`src/rtl/sbqm_pkg.sv`:
```
// -----------------------------------------------------------------------------
// sbqm_pkg
// Shared definitions for the single-bank queue slice: dispatcher FSM state
// encoding, queue/teller count widths and the queue occupancy limits.
// No ports (package).
// -----------------------------------------------------------------------------
package sbqm_pkg;

    typedef enum logic [1:0] {
        IDLE     = 2'd0,
        CALL     = 2'd1,
        WAIT_ACK = 2'd2
    } dispState_t;

    localparam int PCOUNT_W = 3;
    localparam int TCOUNT_W = 2;

    localparam logic [PCOUNT_W-1:0] EMPTY = 3'd0;
    localparam logic [PCOUNT_W-1:0] FULL  = 3'd7;

endpackage

```
`src/rtl/teller_dispatch_if.sv`:
```
// -----------------------------------------------------------------------------
// teller_dispatch_if
// Signals between the queue counter side and the teller dispatcher.
//   pCount      queue occupancy seen by the dispatcher
//   emptyFlag   queue-empty flag from the queue counter
//   tCount      number of open tellers (0 = bank closed)
//   frontSensor one-cycle call pulse back to the queue counter
//   tellerBusy  per-teller busy flags
//   servedCount acknowledged dispatches (wrapping)
//   dispatchErr sticky unacknowledged-call flag
// Modports: master = dispatcher, slave = queue counter / observer.
// -----------------------------------------------------------------------------
interface teller_dispatch_if
    import sbqm_pkg::*;
#(
    parameter int MAX_TELLERS = 3,
    parameter int SERVED_W    = 8
);
    logic [PCOUNT_W-1:0]    pCount;
    logic                   emptyFlag;
    logic [TCOUNT_W-1:0]    tCount;
    logic                   frontSensor;
    logic [MAX_TELLERS-1:0] tellerBusy;
    logic [SERVED_W-1:0]    servedCount;
    logic                   dispatchErr;

    modport master (
        input  pCount, emptyFlag, tCount,
        output frontSensor, tellerBusy, servedCount, dispatchErr
    );

    modport slave (
        output pCount, emptyFlag, tCount,
        input  frontSensor, tellerBusy, servedCount, dispatchErr
    );
endinterface

```
`src/rtl/teller_timer.sv`:
```
// -----------------------------------------------------------------------------
// teller_timer
// Service-time down-counter for one teller. A load sets the count to
// SERVICE_CYCLES; afterwards it counts down by one per cycle until zero.
// Ports:
//   clk    system clock
//   reset  synchronous active-high reset, clears the count
//   load   start a new service period
//   busy   high while the count is nonzero
// -----------------------------------------------------------------------------
module teller_timer #(
    parameter int SERVICE_CYCLES = 12
) (
    input  logic clk,
    input  logic reset,
    input  logic load,
    output logic busy
);
    logic [7:0] count;

    always_ff @(posedge clk) begin
        if (reset) begin
            count <= 8'd0;
        end else if (load) begin
            count <= 8'(SERVICE_CYCLES);
        end else if (count != 8'd0) begin
            count <= count - 8'd1;
        end
    end

    assign busy = (count != 8'd0);
endmodule

```
`src/rtl/teller_dispatch.sv`:
```
// -----------------------------------------------------------------------------
// teller_dispatch
// Consumer end of the single-bank queue. Calls the front customer to a free
// open teller by pulsing frontSensor, then waits for the queue occupancy to
// drop as acknowledgement. Counts acknowledged dispatches and flags a sticky
// error when a call is never acknowledged.
// Ports:
//   clk    system clock
//   reset  synchronous active-high reset
//   bus    teller_dispatch_if.master (pCount, emptyFlag, tCount in;
//          frontSensor, tellerBusy, servedCount, dispatchErr out)
// Optional build macro:
//   DISPATCH_ROUND_ROBIN_EN  round-robin teller selection starting at rrPtr;
//                            when undefined, lowest eligible index wins.
// -----------------------------------------------------------------------------
module teller_dispatch
    import sbqm_pkg::*;
#(
    parameter int MAX_TELLERS    = 3,
    parameter int SERVICE_CYCLES = 12,
    parameter int ACK_TIMEOUT    = 8,
    parameter int SERVED_W       = 8
) (
    input  logic               clk,
    input  logic               reset,
    teller_dispatch_if.master  bus
);
    localparam int IDX_W = (MAX_TELLERS > 1) ? $clog2(MAX_TELLERS) : 1;

    dispState_t             state;
    dispState_t             nextState;
    logic [MAX_TELLERS-1:0] busyVec;
    logic [MAX_TELLERS-1:0] eligible;
    logic [MAX_TELLERS-1:0] loadVec;
    logic [IDX_W-1:0]       pick;
    logic                   found;
    logic                   goCall;
    logic                   ackSeen;
    logic                   timedOut;
    logic                   callPulse;
    logic                   latchP;
    logic                   dispatchGo;
    logic [PCOUNT_W-1:0]    pLatch;
    logic [7:0]             ackCnt;
    logic [7:0]             ackNext;
    logic [SERVED_W-1:0]    servedCount;
    logic                   dispatchErr;

    // Teller service timers
    for (genvar i = 0; i < MAX_TELLERS; i++) begin : g_timer
        teller_timer #(.SERVICE_CYCLES(SERVICE_CYCLES)) u_timer (
            .clk   (clk),
            .reset (reset),
            .load  (loadVec[i]),
            .busy  (busyVec[i])
        );
    end

    // A teller beyond tCount may still be busy finishing; it is simply
    // never chosen again until tCount includes it.
    always_comb begin
        eligible = '0;
        for (int i = 0; i < MAX_TELLERS; i++) begin
            eligible[i] = (i < int'(bus.tCount)) && !busyVec[i];
        end
    end

`ifdef DISPATCH_ROUND_ROBIN_EN
    logic [IDX_W-1:0] rrPtr;

    always_comb begin
        int idx;
        idx   = 0;
        found = 1'b0;
        pick  = '0;
        for (int k = 0; k < MAX_TELLERS; k++) begin
            idx = (int'(rrPtr) + k) % MAX_TELLERS;
            if (!found && eligible[idx]) begin
                found = 1'b1;
                pick  = IDX_W'(idx);
            end
        end
    end

    always_ff @(posedge clk) begin
        if (reset) begin
            rrPtr <= '0;
        end else if (dispatchGo) begin
            rrPtr <= IDX_W'((int'(pick) + 1) % MAX_TELLERS);
        end
    end
`else
    always_comb begin
        found = 1'b0;
        pick  = '0;
        for (int i = MAX_TELLERS - 1; i >= 0; i--) begin
            if (eligible[i]) begin
                found = 1'b1;
                pick  = IDX_W'(i);
            end
        end
    end
`endif

    assign goCall   = (bus.pCount != EMPTY) && !bus.emptyFlag && found;
    assign ackNext  = ackCnt + 8'd1;
    assign ackSeen  = (state == WAIT_ACK) && (bus.pCount < pLatch);
    assign timedOut = (state == WAIT_ACK) && !ackSeen && (ackNext == 8'(ACK_TIMEOUT));

    // FSM state register
    always_ff @(posedge clk) begin
        if (reset) begin
            state <= IDLE;
        end else begin
            state <= nextState;
        end
    end

    // FSM next state
    always_comb begin
        nextState = state;
        unique case (state)
            IDLE:     if (goCall) nextState = CALL;
            CALL:     nextState = WAIT_ACK;
            WAIT_ACK: if (ackSeen || timedOut) nextState = IDLE;
            default:  nextState = IDLE;
        endcase
    end

    // FSM outputs. The timer is loaded on the edge that enters CALL so the
    // teller already reads busy during the CALL cycle itself.
    always_comb begin
        callPulse  = 1'b0;
        latchP     = 1'b0;
        dispatchGo = 1'b0;
        unique case (state)
            IDLE:     dispatchGo = goCall;
            CALL: begin
                callPulse = 1'b1;
                latchP    = 1'b1;
            end
            WAIT_ACK: ;
            default:  ;
        endcase
    end

    always_comb begin
        loadVec = '0;
        if (dispatchGo) loadVec[pick] = 1'b1;
    end

    // Acknowledge tracking and statistics
    always_ff @(posedge clk) begin
        if (reset) begin
            pLatch      <= '0;
            ackCnt      <= 8'd0;
            servedCount <= '0;
            dispatchErr <= 1'b0;
        end else begin
            if (latchP) begin
                pLatch <= bus.pCount;
                ackCnt <= 8'd0;
            end else if ((state == WAIT_ACK) && !ackSeen) begin
                ackCnt <= ackNext;
            end
            if (ackSeen)  servedCount <= servedCount + 1'b1;
            if (timedOut) dispatchErr <= 1'b1;
        end
    end

    // Reset kills an in-flight pulse immediately so the queue never counts it.
    assign bus.frontSensor = callPulse && !reset;
    assign bus.tellerBusy  = busyVec;
    assign bus.servedCount = servedCount;
    assign bus.dispatchErr = dispatchErr;
endmodule

```
`src/flat_wrapper.sv`:
```
// flat-port wrapper written by rule: the top's interface ports become plain ports
module teller_dispatch_flat import sbqm_pkg::*;
#(
    parameter int MAX_TELLERS    = 3,
    parameter int SERVICE_CYCLES = 12,
    parameter int ACK_TIMEOUT    = 8,
    parameter int SERVED_W       = 8
)
  (clk, reset, bus_pCount, bus_emptyFlag, bus_tCount, bus_frontSensor, bus_tellerBusy, bus_servedCount, bus_dispatchErr);
  teller_dispatch_if #(.MAX_TELLERS(MAX_TELLERS), .SERVED_W(SERVED_W)) bus_i ();
  input  logic clk;
  input  logic reset;
  input wire logic [$bits(bus_i.pCount)-1:0] bus_pCount;
  input wire logic [$bits(bus_i.emptyFlag)-1:0] bus_emptyFlag;
  input wire logic [$bits(bus_i.tCount)-1:0] bus_tCount;
  output wire logic [$bits(bus_i.frontSensor)-1:0] bus_frontSensor;
  output wire logic [$bits(bus_i.tellerBusy)-1:0] bus_tellerBusy;
  output wire logic [$bits(bus_i.servedCount)-1:0] bus_servedCount;
  output wire logic [$bits(bus_i.dispatchErr)-1:0] bus_dispatchErr;
  assign bus_i.pCount = bus_pCount;
  assign bus_i.emptyFlag = bus_emptyFlag;
  assign bus_i.tCount = bus_tCount;
  assign bus_frontSensor = bus_i.frontSensor;
  assign bus_tellerBusy = bus_i.tellerBusy;
  assign bus_servedCount = bus_i.servedCount;
  assign bus_dispatchErr = bus_i.dispatchErr;
  teller_dispatch #(.MAX_TELLERS(MAX_TELLERS), .SERVICE_CYCLES(SERVICE_CYCLES), .ACK_TIMEOUT(ACK_TIMEOUT), .SERVED_W(SERVED_W)) u_core (.clk(clk), .reset(reset), .bus(bus_i));
endmodule
```
`config.mk`:
```
export PLATFORM = asap7
export DESIGN_NAME = teller_dispatch_flat
export DESIGN_NICKNAME = d
export VERILOG_FILES = /design/src/rtl/sbqm_pkg.sv /design/src/rtl/teller_dispatch_if.sv /design/src/rtl/teller_timer.sv /design/src/rtl/teller_dispatch.sv /design/src/flat_wrapper.sv
export SDC_FILE = /design/constraint.sdc
export NUM_CORES = 1
export LEC_CHECK = 0
export ABC_AREA = 1
export BUFFER_PORTS_ARGS = -buffer_cell BUFx2_ASAP7_75t_R
export CORE_MARGIN = 1
export CORE_UTILIZATION = 40
export CORNER = TC
export DETAILED_ROUTE_END_ITERATION = 6
export PLACE_DENSITY = 0.66
export SETUP_SLACK_MARGIN = 30.0
export SYNTH_ARGS = -nofsm -noshare
export SYNTH_HDL_FRONTEND = slang
export SYNTH_SLANG_ARGS = --single-unit
export TNS_END_PERCENT = 20
```
`constraint.sdc`:
```
# times in ps, capacitances in fF
create_clock -name clk -period 790 [get_ports clk]
set_input_delay 79 -clock clk [delete_from_list [all_inputs] [get_ports clk]]
set_output_delay 79 -clock clk [all_outputs]
set_load 2 [all_outputs]
```
Yosys cells after proc, flatten, opt, wreduce, memory -nomap -nowiden
Index checks and enable logic that the tools add are counted.

Flip-flop bits (word level): 46. Bits in latches: 0. Memory bits (writable): 0. ROM bits: 0. Output and inout port bits: 13. Logic and storage cells: 77. Memories kept: 0.

Add/subtract/negate cells: 5. Multiply operators: 0. Divide/modulo/power cells: 0. $lt $le $gt $ge: 6. Equal/unequal tests: 5. Shift operators: 0. Multiplexer cells: 20. Bitwise gates (word level): 0. Reductions and logical operators: 30.

Operator list (count): $mux 4 (6); $reduce_bool 8->1 (3); $sub 8x1->8 const B (3); $add 8x1->8 const B (2); $logic_and 1x1->1 (10); $mux 2 (5); $eq 8x4->1 const B (1); $reduce_or 2->1 (4); $logic_not 1->1 (6); $mux 1 (6); $pmux 2 s3 (1); $reduce_bool 2->1 (3); $lt 1x2->1 const A (2); $lt 2x3->1 const B (1); $lt 3x3->1 (1); $mux 3 (1); $reduce_bool 3->1 (1); $demux 1 s2 (1); $eq 2x1->1 const B (1); $eq 2x2->1 const B (1); $ge 2x1->1 const B (1); $logic_not 2->1 (1); $lt 2x2->1 const A (1); $ne 2x1->1 const B (1); other kinds (3) (3).

Depth between registers and ports, before layout
Gate-level depths: netlist of run 1.

Depth in word-level cells: 12. Depth in mapped cells: 10. Mapped depth without buffers: 10.

By module
Synthesis of run 1 repeated with hierarchy kept, for this count alone.

Cell total of the unflattened synthesis: 299. Area total of the unflattened synthesis: 37.952 um2.

By module, submodules not included: teller_dispatch (instances 1, cells an instance 164, area an instance 19.800 um2, seq. area each 6.415 um2); teller_timer (instances 3, cells an instance 45, area an instance 6.051 um2, seq. area each 2.333 um2).

Worst setup path after synthesis of run 1
OpenSTA, ideal clock, no wires.

Path kind: register to register. Start: register u_core.g_timer[0].u_timer.count[0]. End: register u_core.g_timer[1].u_timer.count[0]. Setup time: 21.7 ps. Arrival time: 249.3 ps. Path slack: 519.1 ps. Cell stages (with the launch flop): 8. Buffers on the path: 0. Period minus slack after synthesis: 270.9 ps. Path through: DFFHQNx1 -> NAND2x2 -> NOR2x2 -> NAND3x2 -> NOR2x2 -> OAI21x1 -> OAI21x1 -> NOR2x1.

Cells in the longest elaborated chain, start to end: 10.

Ends and longest elaborated chain: start: declaration (RTL line teller_timer.sv:19) `logic [7:0] count;`; start signal: assignment (RTL line teller_timer.sv:25) `count <= 8'(SERVICE_CYCLES);`; start signal: assignment (RTL line teller_timer.sv:27) `count <= count - 8'd1;`; $reduce_bool 8->1 (*) (RTL line teller_timer.sv:31) `assign busy = (count != 8'd0);`; net u_core.g_timer[0].u_timer.busy (RTL line teller_timer.sv:17) `output logic busy`; $logic_not 1->1 (*) (RTL line teller_dispatch.sv:64) `eligible[i] = (i < int'(bus.tCount)) && !busyVec[i];`; $logic_and 1x1->1 (*) (RTL line teller_dispatch.sv:64); $mux 2 (RTL line teller_dispatch.sv:97) `if (eligible[i]) begin`; $lt 2x3->1 (implied by the code) or $ge 2x1->1 (tied branches) (RTL line teller_dispatch.sv:149) `if (dispatchGo) loadVec[pick] = 1'b1;`; $logic_and 1x1->1 (implied by the code) (RTL line teller_dispatch.sv:149); $mux 1 (implied by the code) (RTL line teller_dispatch.sv:149); $demux 1 s2 (RTL line teller_dispatch.sv:149); $mux 3 (*) (RTL line teller_dispatch.sv:149); $reduce_or 2->1 (no line) (*); end signal: assignment (RTL line teller_timer.sv:25); end signal: assignment (RTL line teller_timer.sv:27); end: declaration (RTL line teller_timer.sv:19).

Mark *: on every way through the listed nets, which the timed path passes. The rest lies on a longest branch. A chain may end at the register's enable or synchronous reset.

Final worst setup path of run 1
Start: register u_core.state[0]. End: register u_core.state[1].

Cells in the longest elaborated chain, start to end: 8.

Ends and longest elaborated chain: start: declaration (RTL line teller_dispatch.sv:30) `dispState_t state;`; start signal: assignment (RTL line teller_dispatch.sv:115) `state <= nextState;`; $eq 2x2->1 (RTL line teller_dispatch.sv:107, teller_dispatch.sv:108, teller_dispatch.sv:122); $logic_and 1x1->1 (RTL line teller_dispatch.sv:107) `assign ackSeen = (state == WAIT_ACK) && (bus.pCount < pLatch);`; $logic_not 1->1 (RTL line teller_dispatch.sv:108) `assign timedOut = (state == WAIT_ACK) && !ackSeen && (ackNext == 8'(ACK_TIMEOUT));`; $logic_and 1x1->1 (2 in series) (RTL line teller_dispatch.sv:108); $logic_or 1x1->1 (RTL line teller_dispatch.sv:125) `WAIT_ACK: if (ackSeen || timedOut) nextState = IDLE;`; $ne 2x2->1 (no line); $reduce_and 2->1 (no line).

Several ways; a longest one is shown, not always the timed one.

==> results of run 1 <==
-- cell type report --
type | count | area [sq um]
inverters | 48 | 2.158
clock inverters | 1 | 0.07290
clock buffers | 7 | 0.5103
flip-flops and latches | 46 | 13.41
fillers | 470 | 50.13
repair buffers | 20 | 1.458
multi-input cells | 214 | 22.07
well taps | 70 | 2.041
-- routing by layer --
metal  GRT usage, %  share of wire, %
M7                0                 0
M6                0                 0
M5            1.452               3.6
M4            1.842               4.4
M3            10.01                48
M2            11.47                44
-- worst max-delay path by stage --
stage | from | end | slack [ps] | cells after the start
5_1_grt | u_core.state[1] | u_core.bus.dispatchErr | 420 | 10
4_1_cts | u_core.state[0] | u_core.state[1] | 441 | 9
6_report | u_core.state[0] | u_core.state[1] | 444 | 9
2_1_floorplan | u_core.g_timer[0].u_timer.count[0] | u_core.g_timer[1].u_timer.count[0] | 519 | 7
3_3_place_gp | bus_pCount[0] | u_core.ackCnt[1] | 435 | 9
3_5_place_dp | bus_pCount[0] | u_core.ackCnt[1] | 429 | 9
-- report_power, final --
| part | total [mW] | switching, mW | internal, mW |
|---|---|---|---|
| sequential | 0.100 | 0.00978 | 0.0907 |
| combinational | 0.135 | 0.0824 | 0.0530 |
| clock | 0.0312 | 0.0217 | 0.00948 |
-- registers in the layout, summed over array words and instances, names as in the netlist --
register,count
u_core.bus.dispatchErr,1
u_core.pLatch,3
u_core.state,2
u_core.ackCnt,8
u_core.bus.servedCount,8
u_core.g_timer.u_timer.count,24
-- cell usage after synthesis --
| cell type | n |
|---|---|
| NAND3x1 | 5 |
| BUFx2 | 7 |
| DFFHQNx1 | 46 |
| AO22x1 | 3 |
| OR3x1 | 3 |
| NOR2x1 | 52 |
| AND3x1 | 7 |
| INVx3 | 1 |
| NAND3x2 | 1 |
| NOR3x1 | 1 |
| AND2x2 | 20 |
| AO21x1 | 16 |
| OA21x2 | 9 |
| OAI21x1 | 16 |
| AOI21x1 | 19 |
| OR2x2 | 2 |
| INVx2 | 2 |
| INVx1 | 45 |
| NAND2x1 | 39 |
| XNOR2x2 | 2 |
| XOR2x2 | 11 |
| NOR2x2 | 4 |
| NAND2x2 | 2 |
| AOI221x1 | 1 |
| OR4x1 | 1 |
-- kinds of logic (layout without fill, tap and decap cells) --
group / Yosys count / in the layout
AOI/OAI and AO/OA: 64 / 64
xor gates and xnor gates: 13 / 13
buffers and inverters: 55 / 76
DFF: 46 / 46
and+or+nand+nor: 137 / 137
-- per-stage QoR --
stage | area, sq um | total power, mW | worst slack, ps | cells
final | 41.73 | 0.2671 | 443.6 | 406
after global routing | 41.73 | 0.2787 | 420.5 | 406
after CTS | 41.73 | 0.2693 | 441.3 | 406
after detailed placement | 41.14 | 0.2401 | 429.4 | 398
after global placement | 41.14 | 0.2390 | 435.1 | 398
after floorplan | 38.16 | 0.2293 | 519.1 | 315
-- worst max-delay path: stages, from the launching register on --
cell      delay (ps)
DFFHQNx1          66
NAND2x1           19
INVx1             22
NAND2x1           16
INVx1             10
NAND2x1           53
NAND2x1           67
INVx1             44
OAI21x1           20
AOI21x1           14
==> impl_metrics.env, run 1 <==
export IMPL_synth_fa_ha_area_share_pct=0
export IMPL_relSlewSlack_pct=64.95
export IMPL_worstHoldPathType="primary input to flop"
export IMPL_cts_sinks=46
export IMPL_synth_compound_area_share_pct=18.34
export IMPL_layout_common_cells="52 x NOR2x1, 46 x DFFHQNx1, 45 x INVx1"
export IMPL_cts_resized=0
export IMPL_postLayoutCoreUtil_pct=45.43
export IMPL_tritoncts="built"
export IMPL_synth_yosys_seq_area_share_pct=35.15
export IMPL_timing_rr_end="u_core.state[1]"
export IMPL_m3WireLength_um=251
export IMPL_m4_length_um=23
export IMPL_setup_tns_ps=0
export IMPL_yosys_area_top_type="DFFHQNx1"
export IMPL_reg2reg_depth=9
export IMPL_synthTopCellsByArea="DFFHQNx1 35%, NOR2x1 12%, NAND2x1 8.9%, AOI21x1 5.8%, INVx1 5.2%"
export IMPL_synth_top_cell_area_share_pct=35.15
export IMPL_rows=35
export IMPL_holdWs_ps=41.87
export IMPL_cts_root_buf="BUFx2"
export IMPL_regToRegStartpoint="u_core.state[0]"
export IMPL_setup_violations_final=0
export IMPL_crit_type="flop to flop"
export IMPL_rsz0062_at_grt="false"
export IMPL_power_density_mw_per_mm2=6400
export IMPL_num_vias=2273
export IMPL_wl_per_cell_um=1.291
export IMPL_port_buffers=20
export IMPL_avgSynthCellArea_sq_um=0.1211
export IMPL_cts_buffers=5
export IMPL_core_sq_um=91.85
export IMPL_p_leak_nw=34.62
export IMPL_synthCells=315
export IMPL_path_clk_slew_ps=41
export IMPL_first_pass_iters=3
export IMPL_clk_latency_ps=56
export IMPL_grtUsageTotal_pct=5.079
export IMPL_yosys_warnings=1
export IMPL_drc=0
export IMPL_clock_fmax_mhz=2887
export IMPL_arrival_ps=387
export IMPL_io_pins=21
export IMPL_die_area_sq_um=138.4
export IMPL_final_nets=343
export IMPL_htree_levels=2
export IMPL_hold_path_end="u_core.pLatch[0]"
export IMPL_syn_nets=323
export IMPL_hold_depth=2
export IMPL_drt_iter0_drc=57
export IMPL_drt_wl_total_um=524
export IMPL_final_common_cell="NOR2x1"
export IMPL_grt_ovfl_total=0
export IMPL_slew_viol_final=0
export IMPL_maxCapViolCount=0
export IMPL_hold_buffers=0
export IMPL_timing_final_crit_share_pct=43.84
export IMPL_skew_ps=6.730
export IMPL_grt_pass1_vias=2248
export IMPL_gp_congestion=0.5008
export IMPL_initial_utilization_pct=41.54
export IMPL_crit_path_end_kind="flop"
export IMPL_vdd_drop_max_uv=2403
export IMPL_cts_setup_buffers=0
export IMPL_avgViaCountPerCell=5.599
export IMPL_worstHoldStart="bus_pCount[0]"
export IMPL_ant_nets=0
export IMPL_synth_comb_area_leader="simple AND/OR/NAND/NOR gates"
export IMPL_n_antenna_cell=0
export IMPL_r2r_slack_ps=444
export IMPL_die_width_um=11.77
export IMPL_startpoint_type="flop"
export IMPL_grt_pass1_wl_um=937
export IMPL_wl_m2_um=230
export IMPL_grt_max_degree=14
export IMPL_synth_area_sq_um=38.16
export IMPL_syn2layout_area_growth_pct=9.362
export IMPL_yosys_area_share_simple_pct=34.05
export IMPL_status="complete, no violations"
export IMPL_tightest_slew_ps=112.2
export IMPL_synth_cell_types=25
export IMPL_place_hpwl_um=415.6
export IMPL_ys_ff_latch=46
export IMPL_crit_fanout=13
export IMPL_final_min_clock_period_ps=346.4
export IMPL_worstPathRequired_ps=831
export IMPL_yosys_area_share_xor_xnor_pct=5.464
export IMPL_drive_gt1_share_pct=24.40
export IMPL_hold_viol=0
export IMPL_clock_path_buffers=2
export IMPL_die_y_um=11.77
Power figures use the tool's default switching activity.
==> run 2, diff against run 1 <==
==> constraint.sdc (replaced) <==
# times in ps, capacitances in fF
create_clock -name clk -period 340 [get_ports clk]
set_input_delay 34 -clock clk [delete_from_list [all_inputs] [get_ports clk]]
set_output_delay 34 -clock clk [all_outputs]
set_load 2 [all_outputs]
==> run 2 against run 1 <==
Net effect: routed wire length rose by 3.2%; first-iteration DRC count is 68% lower; maximum frequency rose by 17%; sequential share of layout area is 0.56 points lower; via count is 2.7% higher; worst setup slack got worse by 400 ps.
==> impl_metrics.env, run 2 (synthesis gave the netlist of run 1 again) <==
export IMPL_postLayoutCoreUtil_pct=46.24
export IMPL_slew_viol_final=0
export IMPL_holdWs_ps=7.520
export IMPL_reg2reg_depth=7
export IMPL_slowest_delay_ps=70
export IMPL_die_area_sq_um=138.4
export IMPL_vdd_drop_max_uv=4621
export IMPL_multi_input_area_sq_um=22.07
export IMPL_crit_fanout=8
export IMPL_cts_buffers=5
export IMPL_place_hpwl_um=434.6
export IMPL_timing_final_crit_share_pct=87.38
export IMPL_relSlewSlack_pct=74.37
export IMPL_maxCapViolCount=0
export IMPL_rsz0062_at_grt="false"
export IMPL_r2r_slack_ps=43
export IMPL_hold_buffers=3
export IMPL_grtUsageTotal_pct=5.094
export IMPL_avgViaCountPerCell=5.654
export IMPL_regMostFlops="u_core.g_timer.u_timer.count"
export IMPL_tritoncts="built"
export IMPL_grt_pass1_vias=2310
export IMPL_num_fill_cells=471
export IMPL_cts_resized=0
export IMPL_largest_reg_flops=24
export IMPL_setup_tns_ps=0
export IMPL_worstHoldPathType="primary input to flop"
export IMPL_grt_max_degree=14
export IMPL_hold_path_end="u_core.bus.servedCount[6]"
export IMPL_timing_rr_end="u_core.g_timer[1].u_timer.count[1]"
export IMPL_seqCellArea_sq_um=13.41
export IMPL_rows=35
export IMPL_die_width_um=11.77
export IMPL_drt_iter0_drc=18
export IMPL_cts_root_buf="BUFx2"
export IMPL_skew_ps=6.392
export IMPL_drc=0
export IMPL_num_vias=2335
export IMPL_clock_path_buffers=2
export IMPL_crit_type="flop to flop"
export IMPL_final_nets=350
export IMPL_cts_sinks=46
export IMPL_arrival_ps=337
export IMPL_die_y_um=11.77
export IMPL_hold_depth=2
export IMPL_power_density_mw_per_mm2=14980
export IMPL_crit_path_end_kind="flop"
export IMPL_worstHoldStart="reset"
export IMPL_worstPathRequired_ps=380
export IMPL_first_pass_iters=2
export IMPL_grt_pass1_wl_um=927
export IMPL_htree_levels=2
export IMPL_syn2layout_area_growth_pct=11.31
export IMPL_top_regs="u_core.g_timer.u_timer.count x24, u_core.ackCnt x8, u_core.bus.servedCount x8"
export IMPL_cp_startpoint="u_core.g_timer[0].u_timer.count[0]"
export IMPL_n_antenna_cell=0
export IMPL_clk_latency_ps=56
export IMPL_final_common_cell="NOR2x1"
export IMPL_grt_ovfl_total=0
export IMPL_ant_nets=0
export IMPL_gp_congestion=0.5255
export IMPL_tightest_slew_ps=82.00
export IMPL_setup_violations_final=0
export IMPL_cts_setup_buffers=0
export IMPL_status="complete, no violations"
export IMPL_cpMaxStageDelayCell="DFFHQNx1"
export IMPL_clock_fmax_mhz=3366
export IMPL_layout_common_cells="52 x NOR2x1, 46 x DFFHQNx1, 45 x INVx1"
export IMPL_core_sq_um=91.85
export IMPL_p_leak_nw=35.83
export IMPL_drive_gt1_share_pct=25.95
export IMPL_path_cells="NAND2x2 -> NOR2x2 -> NAND3x2 -> NOR2x2 -> OAI21x1 -> OAI21x1 -> NOR2x1"
export IMPL_final_min_clock_period_ps=297.1
export IMPL_wl_per_cell_um=1.310
export IMPL_regToRegStartpoint="u_core.g_timer[0].u_timer.count[0]"
export IMPL_initial_utilization_pct=41.54
export IMPL_hold_viol=0
export IMPL_io_pins=21
export IMPL_finalPower_uw=636.1
export IMPL_port_buffers=20
export IMPL_drt_wl_total_um=541
export IMPL_startpoint_type="flop"
export IMPL_path_clk_slew_ps=43
## run 2: cell count changes in the layout (fill, tap and decap cells not counted)
cell / change
BUFx10: +1
BUFx2: +2
BUFx3: +4
BUFx4f: +1
INVx3: -1
## run 2: worst max-delay path by stage
| stage | slack [ps] | depth (start not counted) | to |
|---|---|---|---|
| final | 43 | 7 | u_core.g_timer[1].u_timer.count[1] |
| after floorplan | 69 | 7 | u_core.g_timer[1].u_timer.count[0] |
| after CTS | 44 | 7 | u_core.g_timer[1].u_timer.count[1] |
| after global routing | 33 | 7 | u_core.g_timer[1].u_timer.count[4] |
| after detailed placement | 51 | 7 | u_core.g_timer[1].u_timer.count[0] |
| after global placement | 55 | 7 | u_core.g_timer[1].u_timer.count[0] |
## run 2: final cells by class
cell class	instances	area share, %
multi-input combinational	214	51.97
sequential	46	31.58
inverter	48	5.081
tap	70	4.806
timing repair buffer	27	4.772
clock buffer	8	1.785
## run 2: critical path: cells and delay by family (launching register included)
kind / cells / cell delay (ps)
compound gates: 2 / 77
flops: 1 / 70
simple gates: 5 / 130
## run 2: where the power goes
| group | switching (mW) | leakage (nW) | total (mW) | internal [mW] |
|---|---|---|---|---|
| logic | 0.192 | 24.8 | 0.316 | 0.125 |
| clock network | 0.0508 | 0.853 | 0.0863 | 0.0355 |
| registers | 0.0228 | 10.2 | 0.234 | 0.211 |
| total | 0.265 | 35.8 | 0.636 | 0.371 |
## run 2: stage by stage
stage	setup slack [ps]	instances	cell area [sq um]
detailed placement	51.13	402	41.49
finish	42.90	413	42.47
CTS	43.74	413	42.47
global placement	54.56	402	41.49
floorplan	69.09	315	38.16
global route	33.19	413	42.47
## run 2: layer usage
layer | wire length [um] | track usage [%] | share of wire (%) | vias to the layer above
M1 | - | - | - | 1030
M2 | 225 | 10.57 | 42 | 1227
M3 | 274 | 11.07 | 51 | 56
M4 | 22 | 1.637 | 4.1 | 22
M5 | 19 | 1.362 | 3.5 | 0
M6 | 0 | 0 | 0 | 0
M7 | 0 | 0 | 0 | -
==> run 3, diff against run 2 <==
--- a/config.mk
+++ b/config.mk
@@ -7,11 +7,11 @@
 export LEC_CHECK = 0
 export ABC_AREA = 1
 export BUFFER_PORTS_ARGS = -buffer_cell BUFx2_ASAP7_75t_R
-export CORE_MARGIN = 1
-export CORE_UTILIZATION = 40
+export CORE_MARGIN = 0.5
+export CORE_UTILIZATION = 60
 export CORNER = TC
 export DETAILED_ROUTE_END_ITERATION = 6
-export PLACE_DENSITY = 0.66
+export PLACE_DENSITY = 0.88
 export SETUP_SLACK_MARGIN = 30.0
 export SYNTH_ARGS = -nofsm -noshare
 export SYNTH_HDL_FRONTEND = slang
==> run 3 against run 2 <==
Net effect: critical path depth did not move; largest cell class unchanged; register-to-register slack barely moved; final area fell by 1.1%; clock skew barely moved; critical endpoint is now u_core.g_timer[1].u_timer.count[7]; clock power fell by 2%; via count rose by 3.6%; worst setup slack improved by 1.4 ps; worst hold slack improved by 0.92 ps; total power rose by 0.19%; global-route usage rose by 4.4 points; routed wire length fell by 0.18%; non-clock buffer count fell by 1.
==> impl_metrics.env, run 3 (synthesis gave the netlist of run 1 again) <==
export IMPL_cts_root_buf="BUFx2"
export IMPL_cts_buffers=5
export IMPL_tightest_slew_ps=85.00
export IMPL_layout_common_cells="52 x NOR2x1, 46 x DFFHQNx1, 45 x INVx1"
export IMPL_drt_wl_total_um=540
export IMPL_maxCapViolCount=0
export IMPL_power_density_mw_per_mm2=15170
export IMPL_io_pins=21
export IMPL_slew_viol_final=0
export IMPL_grt_max_degree=15
export IMPL_dp_cells=389
export IMPL_gp_congestion=0.5466
export IMPL_worstHoldPathType="primary input to flop"
export IMPL_final_nets=349
export IMPL_cts_sinks=46
export IMPL_status="complete, no violations"
export IMPL_worstPathRequired_ps=380
export IMPL_n_antenna_cell=0
export IMPL_p_leak_nw=35.61
export IMPL_port_buffers=20
export IMPL_hold_buffers=3
export IMPL_num_fill_cells=338
export IMPL_avgViaCountPerCell=6.048
export IMPL_drc=0
export IMPL_top_regs="u_core.g_timer.u_timer.count x24, u_core.ackCnt x8, u_core.bus.servedCount x8"
export IMPL_finalPower_uw=637.3
export IMPL_crit_type="flop to flop"
export IMPL_wl_per_cell_um=1.350
export IMPL_arrival_ps=336
export IMPL_place_hpwl_um=428.8
export IMPL_final_min_clock_period_ps=295.7
export IMPL_ant_nets=0
export IMPL_skew_ps=6.360
export IMPL_hold_depth=2
export IMPL_path_clk_slew_ps=44
export IMPL_setup_violations_final=0
export IMPL_vdd_drop_max_uv=3656
export IMPL_syn2layout_area_growth_pct=10.13
export IMPL_clk_latency_ps=57
export IMPL_hold_viol=0
export IMPL_stdcell_count=400
export IMPL_holdWs_ps=8.444
export IMPL_regMostFlops="u_core.g_timer.u_timer.count"
export IMPL_startpoint_type="flop"
export IMPL_cts_setup_buffers=0
export IMPL_core_sq_um=61.73
export IMPL_timing_final_crit_share_pct=86.96
export IMPL_crit_path_end_kind="flop"
export IMPL_tritoncts="built"
export IMPL_die_width_um=8.974
export IMPL_grtUsageTotal_pct=9.453
export IMPL_die_y_um=8.974
export IMPL_drt_iter0_drc=17
export IMPL_grt_pass1_vias=2359
export IMPL_final_common_cell="NOR2x1"
export IMPL_grt_pass1_wl_um=961
export IMPL_cts_resized=0
export IMPL_rsz0062_at_grt="false"
export IMPL_initial_utilization_pct=61.81
export IMPL_clock_fmax_mhz=3382
export IMPL_largest_reg_flops=24
export IMPL_crit_fanout=8
export IMPL_htree_levels=2
export IMPL_setup_tns_ps=0
export IMPL_die_area_sq_um=80.53
export IMPL_postLayoutCoreUtil_pct=68.07
export IMPL_reg2reg_depth=7
export IMPL_relSlewSlack_pct=73.44
export IMPL_grt_ovfl_total=0
export IMPL_drive_gt1_share_pct=25.73
export IMPL_first_pass_iters=2
export IMPL_clock_path_buffers=2
export IMPL_rows=29
export IMPL_num_vias=2419
[run 3: cell types whose count changed in the layout (fill, tap and decap cells not counted), sizes merged]
cell,previous run,this run
BUF,35,33
INV,48,49
[run 3: area by class of cell]
type	count	area [sq um]	share of cell area (%)
Clock buffer	7	0.6415	1.527
Clock inverter	1	0.1021	0.2429
Inverter	48	2.158	5.135
Multi-Input combinational cell	214	22.07	52.53
Sequential cell	46	13.41	31.92
Tap cell	58	1.691	4.025
Timing Repair Buffer	26	1.939	4.615
[run 3: worst paths after layout]
check,start,end,slack [ps]
setup / recovery,u_core.g_timer[0].u_timer.count[5],u_core.g_timer[1].u_timer.count[7],44
hold / removal,reset,u_core.state[1],8
setup reg to reg,u_core.g_timer[0].u_timer.count[5],u_core.g_timer[1].u_timer.count[7],44
hold reg to reg,u_core.bus.dispatchErr,u_core.bus.dispatchErr,53
[run 3: stage by stage]
step                worst slack [ps]  instance area [sq um]
floorplan                      69.09                  38.16
global placement               56.66                  41.06
detailed placement             49.36                  41.06
CTS                            43.06                  42.02
global route                   30.36                  42.02
finish                         44.34                  42.02
[run 3: worst max-delay path, cell delays in order (launching register included)]
cell      delay [ps]
DFFHQNx1          72
NAND2x1           28
NOR2x2            23
NAND3x2           35
NOR2x2            26
OAI21x1           38
OAI21x1           38
NOR2x1            17
[run 3: layer usage]
metal | vias to the layer above | track usage [%] | wire length, um
M3 | 69 | 20.88 | 293
M1 | 1028 | - | -
M7 | - | 0 | 0
M6 | 0 | 0 | 0
M2 | 1304 | 19.17 | 206
M5 | 0 | 2.633 | 13
M4 | 18 | 2.785 | 27
[run 3: where the power goes]
part / leakage, nW / switching, mW / internal, mW
combinational: 24.6 / 0.194 / 0.125
sequential: 10.2 / 0.0234 / 0.211
clock: 0.844 / 0.0523 / 0.0321
